File: src/rtl/fetch_stage_if.sv
// Fetch-stage bundle: instruction-memory port, hazard/redirect controls and the IF/ID outputs.
// The master modport is the fetch stage; the slave modport is memory plus decode/hazard logic.
interface fetch_stage_if #(
  parameter int PC_W = 32
);
  logic [PC_W-1:0] imem_addr;
  logic [15:0]     imem_rdata;
  logic            stallD;
  logic            flush;
  logic [PC_W-1:0] redirect_pc;
  logic            de_valid;
  logic [15:0]     de_instr;
  logic [15:0]     de_imm;
  logic [PC_W-1:0] de_pc;
  logic [6:0]      de_opcode;
  logic [2:0]      de_rdst;
  logic [2:0]      de_rsrc1;
  logic [2:0]      de_rsrc2;

  modport master (
    output imem_addr,
    input  imem_rdata,
    input  stallD,
    input  flush,
    input  redirect_pc,
    output de_valid,
    output de_instr,
    output de_imm,
    output de_pc,
    output de_opcode,
    output de_rdst,
    output de_rsrc1,
    output de_rsrc2
  );

  modport slave (
    input  imem_addr,
    output imem_rdata,
    output stallD,
    output flush,
    output redirect_pc,
    input  de_valid,
    input  de_instr,
    input  de_imm,
    input  de_pc,
    input  de_opcode,
    input  de_rdst,
    input  de_rsrc1,
    input  de_rsrc2
  );
endinterface

File: src/rtl/fetch_stage.sv
// Instruction fetch plus IF/ID register; assembles two-word IADD/LDD/STD before decode.
// Optional HLT halting is enabled by defining FETCH_HALT_EN.
module fetch_stage #(
  parameter int              PC_W     = 32,
  parameter logic [PC_W-1:0] RESET_PC = {PC_W{1'b0}}
) (
  input  logic         clk,
  input  logic         rst,
  fetch_stage_if.master bus
);

  localparam logic [1:0] S_OP  = 2'd0;
  localparam logic [1:0] S_IMM = 2'd1;
`ifdef FETCH_HALT_EN
  localparam logic [1:0] S_HALT = 2'd2;
  localparam logic [6:0] OP_HLT = 7'b0000001;
`endif
  localparam logic [PC_W-1:0] PC_ONE = {{(PC_W-1){1'b0}}, 1'b1};

  logic [PC_W-1:0] pc_r;
  logic [1:0]      state_r;
  logic [15:0]     pend_instr_r;
  logic [PC_W-1:0] pend_pc_r;
  logic            de_valid_r;
  logic [15:0]     de_instr_r;
  logic [15:0]     de_imm_r;
  logic [PC_W-1:0] de_pc_r;
  logic [15:0]     word_s;
  logic [PC_W-1:0] pc_next_s;

  function automatic logic need_imm(input logic [6:0] op);
    need_imm = (op == 7'b0101000) || (op[6:3] == 4'b1010) || (op[6:3] == 4'b1011);
  endfunction

  assign word_s    = bus.imem_rdata;
  assign pc_next_s = pc_r + PC_ONE;

  // PC, fetch FSM, pending first word and IF/ID register
  always_ff @(posedge clk or posedge rst) begin
    if (rst) begin
      pc_r         <= RESET_PC;
      state_r      <= S_OP;
      pend_instr_r <= 16'h0000;
      pend_pc_r    <= {PC_W{1'b0}};
      de_valid_r   <= 1'b0;
      de_instr_r   <= 16'h0000;
      de_imm_r     <= 16'h0000;
      de_pc_r      <= {PC_W{1'b0}};
    end else if (bus.flush) begin
      pc_r         <= bus.redirect_pc;
      state_r      <= S_OP;
      pend_instr_r <= 16'h0000;
      pend_pc_r    <= {PC_W{1'b0}};
      de_valid_r   <= 1'b0;
    end else if (bus.stallD) begin
      pc_r <= pc_r;
    end else begin
      case (state_r)
        S_OP: begin
          pc_r <= pc_next_s;
          if (need_imm(word_s[15:9])) begin
            pend_instr_r <= word_s;
            pend_pc_r    <= pc_r;
            de_valid_r   <= 1'b0;
            state_r      <= S_IMM;
          end else begin
            de_instr_r <= word_s;
            de_imm_r   <= 16'h0000;
            de_pc_r    <= pc_r;
            de_valid_r <= 1'b1;
`ifdef FETCH_HALT_EN
            state_r    <= (word_s[15:9] == OP_HLT) ? S_HALT : S_OP;
`else
            state_r    <= S_OP;
`endif
          end
        end
        S_IMM: begin
          de_instr_r <= pend_instr_r;
          de_imm_r   <= word_s;
          de_pc_r    <= pend_pc_r;
          de_valid_r <= 1'b1;
          pc_r       <= pc_next_s;
          state_r    <= S_OP;
        end
`ifdef FETCH_HALT_EN
        S_HALT: begin
          // Parked until a redirect; only flush or rst can leave
          de_valid_r <= 1'b0;
          pc_r       <= pc_r;
        end
`endif
        default: begin
          state_r    <= S_OP;
          de_valid_r <= 1'b0;
        end
      endcase
    end
  end

  assign bus.imem_addr = pc_r;
  assign bus.de_valid  = de_valid_r;
  assign bus.de_instr  = de_instr_r;
  assign bus.de_imm    = de_imm_r;
  assign bus.de_pc     = de_pc_r;
  assign bus.de_opcode = de_instr_r[15:9];
  assign bus.de_rdst   = de_instr_r[8:6];
  assign bus.de_rsrc1  = de_instr_r[5:3];
  assign bus.de_rsrc2  = de_instr_r[2:0];

endmodule
File: src/flat_wrapper.sv
// flat-port wrapper written by rule: the top's interface ports become plain ports
module fetch_stage_flat 
#(
  parameter int              PC_W     = 32,
  parameter logic [PC_W-1:0] RESET_PC = {PC_W{1'b0}}
)
  (clk, rst, bus_imem_addr, bus_imem_rdata, bus_stallD, bus_flush, bus_redirect_pc, bus_de_valid, bus_de_instr, bus_de_imm, bus_de_pc, bus_de_opcode, bus_de_rdst, bus_de_rsrc1, bus_de_rsrc2);
  fetch_stage_if #(.PC_W(PC_W)) bus_i ();
  input  logic clk;
  input  logic rst;
  output wire logic [$bits(bus_i.imem_addr)-1:0] bus_imem_addr;
  input wire logic [$bits(bus_i.imem_rdata)-1:0] bus_imem_rdata;
  input wire logic [$bits(bus_i.stallD)-1:0] bus_stallD;
  input wire logic [$bits(bus_i.flush)-1:0] bus_flush;
  input wire logic [$bits(bus_i.redirect_pc)-1:0] bus_redirect_pc;
  output wire logic [$bits(bus_i.de_valid)-1:0] bus_de_valid;
  output wire logic [$bits(bus_i.de_instr)-1:0] bus_de_instr;
  output wire logic [$bits(bus_i.de_imm)-1:0] bus_de_imm;
  output wire logic [$bits(bus_i.de_pc)-1:0] bus_de_pc;
  output wire logic [$bits(bus_i.de_opcode)-1:0] bus_de_opcode;
  output wire logic [$bits(bus_i.de_rdst)-1:0] bus_de_rdst;
  output wire logic [$bits(bus_i.de_rsrc1)-1:0] bus_de_rsrc1;
  output wire logic [$bits(bus_i.de_rsrc2)-1:0] bus_de_rsrc2;
  assign bus_imem_addr = bus_i.imem_addr;
  assign bus_i.imem_rdata = bus_imem_rdata;
  assign bus_i.stallD = bus_stallD;
  assign bus_i.flush = bus_flush;
  assign bus_i.redirect_pc = bus_redirect_pc;
  assign bus_de_valid = bus_i.de_valid;
  assign bus_de_instr = bus_i.de_instr;
  assign bus_de_imm = bus_i.de_imm;
  assign bus_de_pc = bus_i.de_pc;
  assign bus_de_opcode = bus_i.de_opcode;
  assign bus_de_rdst = bus_i.de_rdst;
  assign bus_de_rsrc1 = bus_i.de_rsrc1;
  assign bus_de_rsrc2 = bus_i.de_rsrc2;
  fetch_stage #(.PC_W(PC_W), .RESET_PC(RESET_PC)) u_core (.clk(clk), .rst(rst), .bus(bus_i));
endmodule
File: config.mk
export PLATFORM = asap7
export DESIGN_NAME = fetch_stage_flat
export DESIGN_NICKNAME = d
export VERILOG_FILES = /design/src/rtl/fetch_stage_if.sv /design/src/rtl/fetch_stage.sv /design/src/flat_wrapper.sv
export SDC_FILE = /design/constraint.sdc
export NUM_CORES = 1
export LEC_CHECK = 0
export BUFFER_PORTS_ARGS = -buffer_cell BUFx4_ASAP7_75t_R
export CAP_MARGIN = 15
export CORE_MARGIN = 1.2
export CORE_UTILIZATION = 57
export CORNER = TC
export CTS_CLUSTER_DIAMETER = 50
export DETAILED_ROUTE_END_ITERATION = 16
export GPL_TIMING_DRIVEN = 0
export HOLD_SLACK_MARGIN = 5.0
export PLACE_DENSITY = 0.83
export REMOVE_ABC_BUFFERS = 1
export SLEW_MARGIN = 20
export SYNTH_ARGS = -nofsm -noshare
export SYNTH_HDL_FRONTEND = slang
export SYNTH_SLANG_ARGS = --single-unit
File: constraint.sdc
# times in ps, capacitances in fF
create_clock -name clk -period 560 [get_ports clk]
set_clock_uncertainty 10 [all_clocks]
set_input_delay 28 -clock clk [delete_from_list [all_inputs] [get_ports clk]]
set_output_delay 28 -clock clk [all_outputs]
set_load 0.5 [all_outputs]
==> results of run 1 <==
-- worst max-delay path, cell delays in order, from the launching register on --
cell and delay, ps:
DFFASRHQNx1 94, BUFx6f 37, BUFx6f 24, INVx2 42
AO21x2 52, BUFx16f 29, BUFx16f 26, OR2x2 99
OAI22x1 37
-- per-stage QoR --
step	TNS, ps	util, %	hold slack, ps
2_1_floorplan	-38736	-	14.7
3_3_place_gp	-71861	68.6	45.3
3_5_place_dp	0	71.5	36.1
4_1_cts	0	79.3	5.03
5_1_grt	0	79.5	5.07
6_report	0	79.5	9.64
-- sequential cells by signal (all words and copies together), names as in the netlist --
register,count
u_core.bus.de_imm,16
u_core.bus.de_instr,16
u_core.bus.de_pc,32
u_core.bus.de_valid,1
u_core.bus.imem_addr,32
u_core.pend_instr_r,16
u_core.pend_pc_r,32
u_core.state_r,1
-- synth_stat cells (6+ instances only) --
cell type,number,area share [%]
AND2x2,54,4.2
AND3x1,68,5.3
AO21x1,77,6.0
AO22x1,11,1.3
AOI21x1,48,5.0
BUFx2,70,4.6
BUFx3,6,0.47
DFFASRHQNx1,146,50
INVx1,120,4.7
NAND2x1,18,1.4
NOR2x1,11,0.86
OA21x2,19,1.7
OAI21x1,12,1.3
OAI22x1,39,5.1
OR3x1,18,1.4
OR4x1,14,1.3
XNOR2x2,9,1.3
-- routing by layer --
metal,wire length (µm),track usage [%],up-vias
M5,83,2.92,0
M7,0,0,-
M3,1330,25.6,659
M1,-,-,3243
M4,334,3.84,94
M2,870,26.2,4899
M6,0,0,0
-- kinds of logic after synthesis --
family                    synth area share, %
other                                  0.0392
buffers and inverters                    10.1
and+or+nand+nor                          16.1
AOI/OAI and AO/OA                        22.7
DFF                                      49.6
xor gates and xnor gates                 1.44
-- path summary, 6_finish.rpt --
kind	to	slack [ps]	depth (start not counted)	start
setup / recovery	u_core.pend_pc_r[0]	44	8	u_core.state_r[0]
hold / removal	u_core.bus.imem_addr[13]	10	3	bus_flush
setup reg to reg	u_core.pend_pc_r[0]	44	8	u_core.state_r[0]
hold reg to reg	u_core.pend_pc_r[10]	46	1	u_core.pend_pc_r[10]
max in group asynchronous	u_core.pend_pc_r[15]	434	7	rst
min in group asynchronous	u_core.bus.de_imm[5]	19	6	rst
-- power groups by stage --
| stage | sequential, W | clock [W] | combinational (W) |
|---|---|---|---|
| 6_report | 0.000290 | 0.000287 | 0.000199 |
| 2_1_floorplan | 0.000292 | 0 | 0.0000946 |
| 4_1_cts | 0.000290 | 0.000288 | 0.000198 |
| 3_3_place_gp | 0.000297 | 0 | 0.000170 |
| 5_1_grt | 0.000292 | 0.000298 | 0.000209 |
| 3_5_place_dp | 0.000295 | 0 | 0.000181 |
-- cell type report --
cell class              count  area, µm²  area share [%]
inverters                 120       5.32            3.49
repair buffers            330       32.4            21.2
clock buffers              22       4.17            2.74
well taps                 102       2.97            1.95
multi-input cells         429       45.0            29.5
flip-flops and latches    146       55.3            36.3
clock inverters            10      0.904           0.593
tie cells                 146       6.39            4.19
-- what timing repair did --
action,4_1_cts,5_1_grt
setup endpoints to repair,0,0
hold endpoints to repair,132,5
hold buffers,134,5
==> results by group, run 1 <==
Finish
  – Fin area: 152 µm²
  – Most frequent cells in the layout: 165 x BUFx4, 146 x DFFASRHQNx1, 146 x TIEHIx1
  – Final #Nets: 1242
  – Final std cells w/o fill: 1305
  – Number of fill cells in the layout: 819
  – # diodes: 0
  – Area Growth Syn to Fin: 36.5%
  – Share of cells above drive strength 1: 39.2%
  – Commonest non-fill, non-tap cell in the layout: BUFx4

Power and ir drop
  – P_leak: 115 nW
  – Peak VDD IR: 2.12 mV
  – Net Sw Frac: 30.6%
  – Clk network pwr share: 37.0%
  – Power Dens Cells: 5090 nW/µm²
  – Switch Pwr: 0.000237 W
  – Part of the power in registers: 37.4%
  – Pint: 0.000539 W
  – Comb pwr share: 25.6%
  – Tot Pwr: 0.000776 W

STA
  – Post-route clock period utilization: 92.1%
  – Slew headroom: 27.5%
  – Final slew viol count: 0
  – Final setup viols: 0
  – Final Hold Fails: 0
  – Final WS setup: 44.5 ps
  – Worst-Margin Slew: 232 ps
  – Peak Freq: 1.94 GHz
  – Tmin final: 516 ps
  – RSZ-0062 raised after global routing: no

Routing
  – Post-Route WL: 2620 µm
  – First-pass DRT Iterations: 4
  – DR DRC count: 0
  – Routed Antenna Nets: 0
  – Initial DRC count: 184
  – DR vias: 8895
  – Vias per cell: 6.82
  – WL/cell: 2.01 µm

Min path
  – Hold Path Class: in -> reg

Placement
  – Placed Area: 137 µm²
  – RePlAce Congestion: 0.547
  – Placed wire-length estimate: 1720 µm
  – Placed Cells: 1134
  – Port bufs: 164
  – Dpl ws: 69.8 ps

Synthesis
  – Cell Area, Synth: 112 µm²
  – Synth Register Bits: 146
  – Dominant synthesized flop cell: DFFASRHQNx1
  – Syn avg cell area: 0.144 µm²
  – Post-Syn Instances: 775
  – Sequential fraction of the synthesis area: 49.6%
  – Ys async rst share: 100%
  – Yosys cell types: 30
  – Ys Warns: 1

Die
  – Ports: 165
  – Initial Util: 58.2%
  – Core ar.: 192 µm²
  – Chip width: 16.4 µm
  – Row Count: 51
  – Die ar.: 269 µm²
  – Die Y: 16.4 µm

Clock network
  – Setup Fix Bufs, Post-CTS: 0
  – Clock sinks: 146
  – Clock tree root buffer cell: BUFx4
  – Clock latency on the worst-skew pair: 84 ps
  – Worst-path clk slew: 17 ps
  – Cts repair resizes: 0
  – Clock buffer count from CTS: 17
  – H-tree levels: 4
  – Clock buffer depth: 2
  – CTS tree: done

Setup path
  – Worst EP arrival: 560 ps
  – Crit-path max FO: 38
  – Req. time, crit path: 605 ps
  – Critical path capture point type: flop
  – Crit start category: flop
  – Setup CP Type: reg -> reg

GRT
  – Largest net degree at the start of global routing: 50
  – Vias in the first global route: 8395
  – Global-route wire length before repair: 4200 µm
  – GRT Total Usage: 12.0%
  – GR Overflow Total: 0

Flow run
  – Max-cap violation count: 0

Outcome
  – Status: finished clean
Note: power is estimated with default switching activity, not from simulation.
==> inputs of run 2 (changes only) <==
--- a/config.mk
+++ b/config.mk
@@ -7,14 +7,16 @@
 export LEC_CHECK = 0
 export BUFFER_PORTS_ARGS = -buffer_cell BUFx4_ASAP7_75t_R
 export CAP_MARGIN = 15
+export CELL_PAD_IN_SITES_DETAIL_PLACEMENT = 2
+export CELL_PAD_IN_SITES_GLOBAL_PLACEMENT = 2
 export CORE_MARGIN = 1.2
-export CORE_UTILIZATION = 57
+export CORE_UTILIZATION = 37
 export CORNER = TC
 export CTS_CLUSTER_DIAMETER = 50
 export DETAILED_ROUTE_END_ITERATION = 16
 export GPL_TIMING_DRIVEN = 0
 export HOLD_SLACK_MARGIN = 5.0
-export PLACE_DENSITY = 0.83
+export PLACE_DENSITY_LB_ADDON = 0.1
 export REMOVE_ABC_BUFFERS = 1
 export SLEW_MARGIN = 20
 export SYNTH_ARGS = -nofsm -noshare
==> run 2 against run 1 <==
Net effect: die area up 45%; final area grew 0.84%; via count is 0.34% lower; first-iteration DRC count fell by 8.7%; combinational power barely moved; global-route usage shrank 2.4 points; clock-buffer cell count is 3 higher; largest cell class unchanged; total power grew 1.5%; worst setup slack better by 37 ps; critical path depth fell by 1; wire length is 17% higher.
==> results by group, run 2 (synthesized netlist as in run 1, its figures left out) <==
Outcome
  – Status: finished clean

Placement
  – Dpl ws: 95.0 ps
  – Port bufs: 164
  – Placed wire-length estimate: 2010 µm
  – Placed Area: 138 µm²
  – RePlAce Congestion: 0.516
  – Placed Cells: 1161

STA
  – RSZ-0062 raised after global routing: no
  – Fin Setup TNS: 0 ps
  – Final slew viol count: 0
  – Peak Freq: 2.09 GHz
  – Worst-Margin Slew: 236 ps
  – Final setup viols: 0
  – Final WS setup: 81.6 ps
  – Slew headroom: 26.3%
  – Post-route clock period utilization: 85.4%
  – Final Hold Fails: 0
  – Tmin final: 478 ps

Die
  – Row Count: 63
  – Ports: 165
  – Initial Util: 38.0%
  – Core ar.: 294 µm²
  – Die Y: 19.8 µm
  – Chip width: 19.8 µm
  – Die ar.: 391 µm²

Finish
  – Storage cell area: 55.3 µm²
  – Most frequent cells in the layout: 165 x BUFx4, 146 x BUFx2, 146 x DFFASRHQNx1, 146 x TIEHIx1, 117 x INVx1
  – Final #Nets: 1250
  – Share of cells above drive strength 1: 39.6%
  – Number of fill cells in the layout: 2030
  – Area Growth Syn to Fin: 37.7%
  – Commonest non-fill, non-tap cell in the layout: BUFx4
  – Final std cells w/o fill: 1337
  – Multi-input logic area: 45.0 µm²
  – Fin area: 154 µm²
  – # diodes: 0

GRT
  – GR Overflow Total: 0
  – Vias in the first global route: 8896
  – GRT Total Usage: 9.61%
  – Global-route wire length before repair: 4810 µm
  – Largest net degree at the start of global routing: 44

Power and ir drop
  – Power Dens Cells: 5120 nW/µm²
  – P_leak: 116 nW
  – Peak VDD IR: 1.93 mV

Clock network
  – Clock tree root buffer cell: BUFx4
  – Clock latency on the worst-skew pair: 86 ps
  – Cts repair resizes: 0
  – Clock buffer depth: 2
  – Worst-path clk slew: 18 ps
  – Clock sinks: 146
  – CTS tree: done
  – H-tree levels: 4
  – Clock buffer count from CTS: 17

Routing
  – WL/cell: 2.28 µm
  – First-pass DRT Iterations: 3
  – Initial DRC count: 168
  – DR vias: 8865
  – M3 WL: 1560 µm
  – Vias per cell: 6.63
  – Routed Antenna Nets: 0
  – DRT M2 WL: 1190 µm
  – M4 wire len: 196 µm
  – Post-Route WL: 3050 µm
  – DR DRC count: 0

Setup path
  – Worst EP arrival: 527 ps
  – Setup CP Type: reg -> reg
  – Crit-path max FO: 38
  – Worst Setup SP: u_core.state_r[0]
  – Reg-to-reg startpoint: u_core.state_r[0]
  – Crit start category: flop
  – Req. time, crit path: 609 ps
  – Critical path capture point type: flop

Min path
  – Hold_sp: bus_redirect_pc[15]
  – Hold Path Class: in -> reg

Flow run
  – Max-cap violation count: 0
## run 2: metrics by stage
step	power [W]	hold WS, ps	utilization, %
finish	0.000787	8.42	52.3
global route	0.000815	4.54	52.3
CTS	0.000791	6.33	52.2
detailed placement	0.000479	46.1	47.0
global placement	0.000470	45.3	45.0
floorplan	0.000386	14.7	-
## run 2: worst paths after layout
check	endpoint	slack, ps	cells past startpoint
max	u_core.pend_pc_r[13]	82	7
min	u_core.bus.imem_addr[15]	8	5
max reg2reg	u_core.pend_pc_r[13]	82	7
min reg2reg	u_core.pend_pc_r[8]	45	1
max in group asynchronous	u_core.bus.de_pc[12]	418	7
min in group asynchronous	u_core.pend_instr_r[1]	17	6
## run 2: cell type report
cell class / instances / share of cell area (%)
sequential: 146 / 36.0
multi-input combinational: 429 / 29.2
timing repair buffer: 338 / 21.4
tie: 146 / 4.15
inverter: 120 / 3.47
clock buffer: 25 / 3.01
tap: 126 / 2.39
clock inverter: 7 / 0.351
## run 2: critical path: stages, from the launching register on
cell         delay [ps]
DFFASRHQNx1          79
BUFx6f               33
INVx3                38
BUFx12f              39
AO21x2               47
BUFx16f              34
OR2x2               105
OAI22x1              37
## run 2: repair_timing
item	CTS	global route
hold buffers	139	5
setup buffers	0	0
endpoints found under the hold margin	110	5
## run 2: routing by layer
layer | track usage (%) | part of all wire [%] | vias up
M6 | 0 | 0 | 0
M7 | 0 | 0 | -
M5 | 2.37 | 3.3 | 0
M3 | 20.6 | 51 | 402
M1 | - | - | 3259
M2 | 21.0 | 39 | 5099
M4 | 2.78 | 6.4 | 105
## run 2: power by group
part,leakage [nW],internal (W),switching (W)
sequential,24.2,0.000259,0.0000306
clock,7.32,0.000172,0.000124
combinational,84.2,0.000119,0.0000818
==> inputs of run 3 (changes only) <==
--- a/config.mk
+++ b/config.mk
@@ -17,7 +17,6 @@
 export GPL_TIMING_DRIVEN = 0
 export HOLD_SLACK_MARGIN = 5.0
 export PLACE_DENSITY_LB_ADDON = 0.1
-export REMOVE_ABC_BUFFERS = 1
 export SLEW_MARGIN = 20
 export SYNTH_ARGS = -nofsm -noshare
 export SYNTH_HDL_FRONTEND = slang
==> run 3 against run 2 <==
Net effect: via count rose by 3.9%; wire length rose by 10%; critical path depth rose by 1; register-to-register slack improved by 92 ps; critical endpoint is now u_core.bus.imem_addr[21]; sequential power fell by 2%.
==> results by group, run 3 (synthesized netlist as in run 1, its figures left out) <==
Routing
  – M4 wire len: 236 µm
  – M3 WL: 1770 µm
  – Vias per cell: 6.69
  – Initial DRC count: 161
  – Routed Antenna Nets: 0
  – DRT M2 WL: 1280 µm
  – DR vias: 9214
  – Post-Route WL: 3370 µm
  – First-pass DRT Iterations: 4
  – DR DRC count: 0
  – WL/cell: 2.45 µm

Finish
  – # diodes: 0
  – Area Growth Syn to Fin: 38.6%
  – Storage cell area: 55.3 µm²
  – Share of cells above drive strength 1: 41.2%
  – Final std cells w/o fill: 1377
  – Number of fill cells in the layout: 2036
  – Multi-input logic area: 45.0 µm²
  – Commonest non-fill, non-tap cell in the layout: BUFx2
  – Most frequent cells in the layout: 206 x BUFx2, 163 x BUFx4, 146 x DFFASRHQNx1, 146 x TIEHIx1, 119 x INVx1
  – Final #Nets: 1290
  – Final Util: 52.6%

Setup path
  – Crit start category: flop
  – Crit-path max FO: 10
  – Critical path capture point type: flop
  – Worst R2R Path Depth: 8
  – Setup CP Type: reg -> reg
  – R2R setup slack: 174 ps
  – R2r endpoint: u_core.bus.imem_addr[21]
  – Reg-to-reg startpoint: u_core.bus.imem_addr[5]
  – Req. time, crit path: 627 ps
  – Worst EP arrival: 453 ps

Clock network
  – Clock latency on the worst-skew pair: 86 ps
  – Setup Fix Bufs, Post-CTS: 0
  – Worst-path clk slew: 19 ps
  – Clock buffer depth: 2
  – Clock buffer count from CTS: 17
  – H-tree levels: 4
  – CTS tree: done
  – Clock tree root buffer cell: BUFx4
  – Clock sinks: 146

Placement
  – Placed Cells: 1211
  – Placed wire-length estimate: 2230 µm
  – RePlAce Congestion: 0.543
  – Port bufs: 162

Die
  – Row Count: 63
  – Die ar.: 391 µm²
  – Chip width: 19.8 µm
  – Initial Util: 38.0%
  – Die Y: 19.8 µm
  – Ports: 165
  – Core ar.: 294 µm²

STA
  – RSZ-0062 raised after global routing: no
  – Worst-Margin Slew: 190 ps
  – Peak Freq: 2.59 GHz
  – Final slew viol count: 0
  – Final Hold Fails: 0
  – Slew headroom: 40.7%
  – Tmin final: 386 ps
  – Post-route clock period utilization: 68.9%
  – Final setup viols: 0
  – Worst hold slack: 7.62 ps

GRT
  – Vias in the first global route: 9035
  – Global-route wire length before repair: 5140 µm
  – Largest net degree at the start of global routing: 42
  – GR Overflow Total: 0
  – GRT Total Usage: 10.5%

Power and ir drop
  – Net Sw Frac: 32.5%
  – Peak VDD IR: 1.97 mV
  – P_leak: 113 nW
  – Clk network pwr share: 36.4%
  – Switch Pwr: 0.000254 W
  – Part of the power in registers: 36.5%
  – Power Dens Cells: 5040 nW/µm²
  – Comb pwr share: 27.1%
  – Pint: 0.000527 W

Outcome
  – Status: finished clean

Flow run
  – Max-cap violation count: 0

Min path
  – Hold Path Class: in -> reg
  – Hold Path Sink: u_core.bus.de_imm[13]
  – Hold_sp: bus_imem_rdata[13]
  – Depth of the worst hold-timing path: 5
[run 3: how the worst max path moves through the flow]
stage / start / endpoint / cells after the start
after floorplan: rst / u_core.bus.de_imm[0] / 1
after global placement: rst / u_core.bus.de_pc[4] / 2
after detailed placement: bus_imem_rdata[15] / u_core.bus.de_imm[10] / 8
after CTS: u_core.bus.imem_addr[5] / u_core.bus.imem_addr[23] / 8
after global routing: u_core.bus.imem_addr[5] / u_core.bus.imem_addr[21] / 8
final: u_core.bus.imem_addr[5] / u_core.bus.imem_addr[21] / 8
[run 3: power groups by stage]
stage,combinational [W],sequential [W],clock [W]
detailed placement,0.000195,0.000290,0
finish,0.000212,0.000285,0.000284
global route,0.000224,0.000287,0.000296
floorplan,0.000112,0.000287,0
global placement,0.000190,0.000291,0
CTS,0.000211,0.000285,0.000287
[run 3: area by class of cell]
type,instances,area share (%)
flip-flops and latches,146,35.8
multi-input cells,429,29.1
repair buffers,299,17.8
tie cells,146,4.13
plain buffers,79,3.92
inverters,120,3.42
clock buffers,20,2.38
well taps,126,2.37
clock inverters,12,1.18
[run 3: critical path, cell delays in order, from the launching register on]
cell         delay [ps]
DFFASRHQNx1          86
OR4x2                58
OR3x1                33
BUFx6f               23
OR5x1                51
BUFx6f               25
OR4x1                41
OA221x2              27
BUFx2                19
[run 3: per-layer routing]
layer	track usage (%)	vias up	share of wire (%)
M2	22.7	5332	38
M1	-	3339	-
M3	23.4	451	52
M7	0	-	0
M6	0	0	0
M4	2.74	92	7.0
M5	1.86	0	2.5
[run 3: metrics by stage]
step           total power, W  instance area (µm²)  TNS, ps  worst slack [ps]
4_1_cts              0.000783                  155        0               182
5_1_grt              0.000807                  155        0               167
6_report             0.000781                  155        0               174
3_3_place_gp         0.000481                  138    -2509             -30.9
2_1_floorplan        0.000399                  118        0               127
3_5_place_dp         0.000485                  139        0               184
[run 3: timing repair]
action | 4_1_cts | 5_1_grt
resized for setup | 0 | 0
hold buffers | 133 | 1
endpoints found under the hold margin | 114 | 1
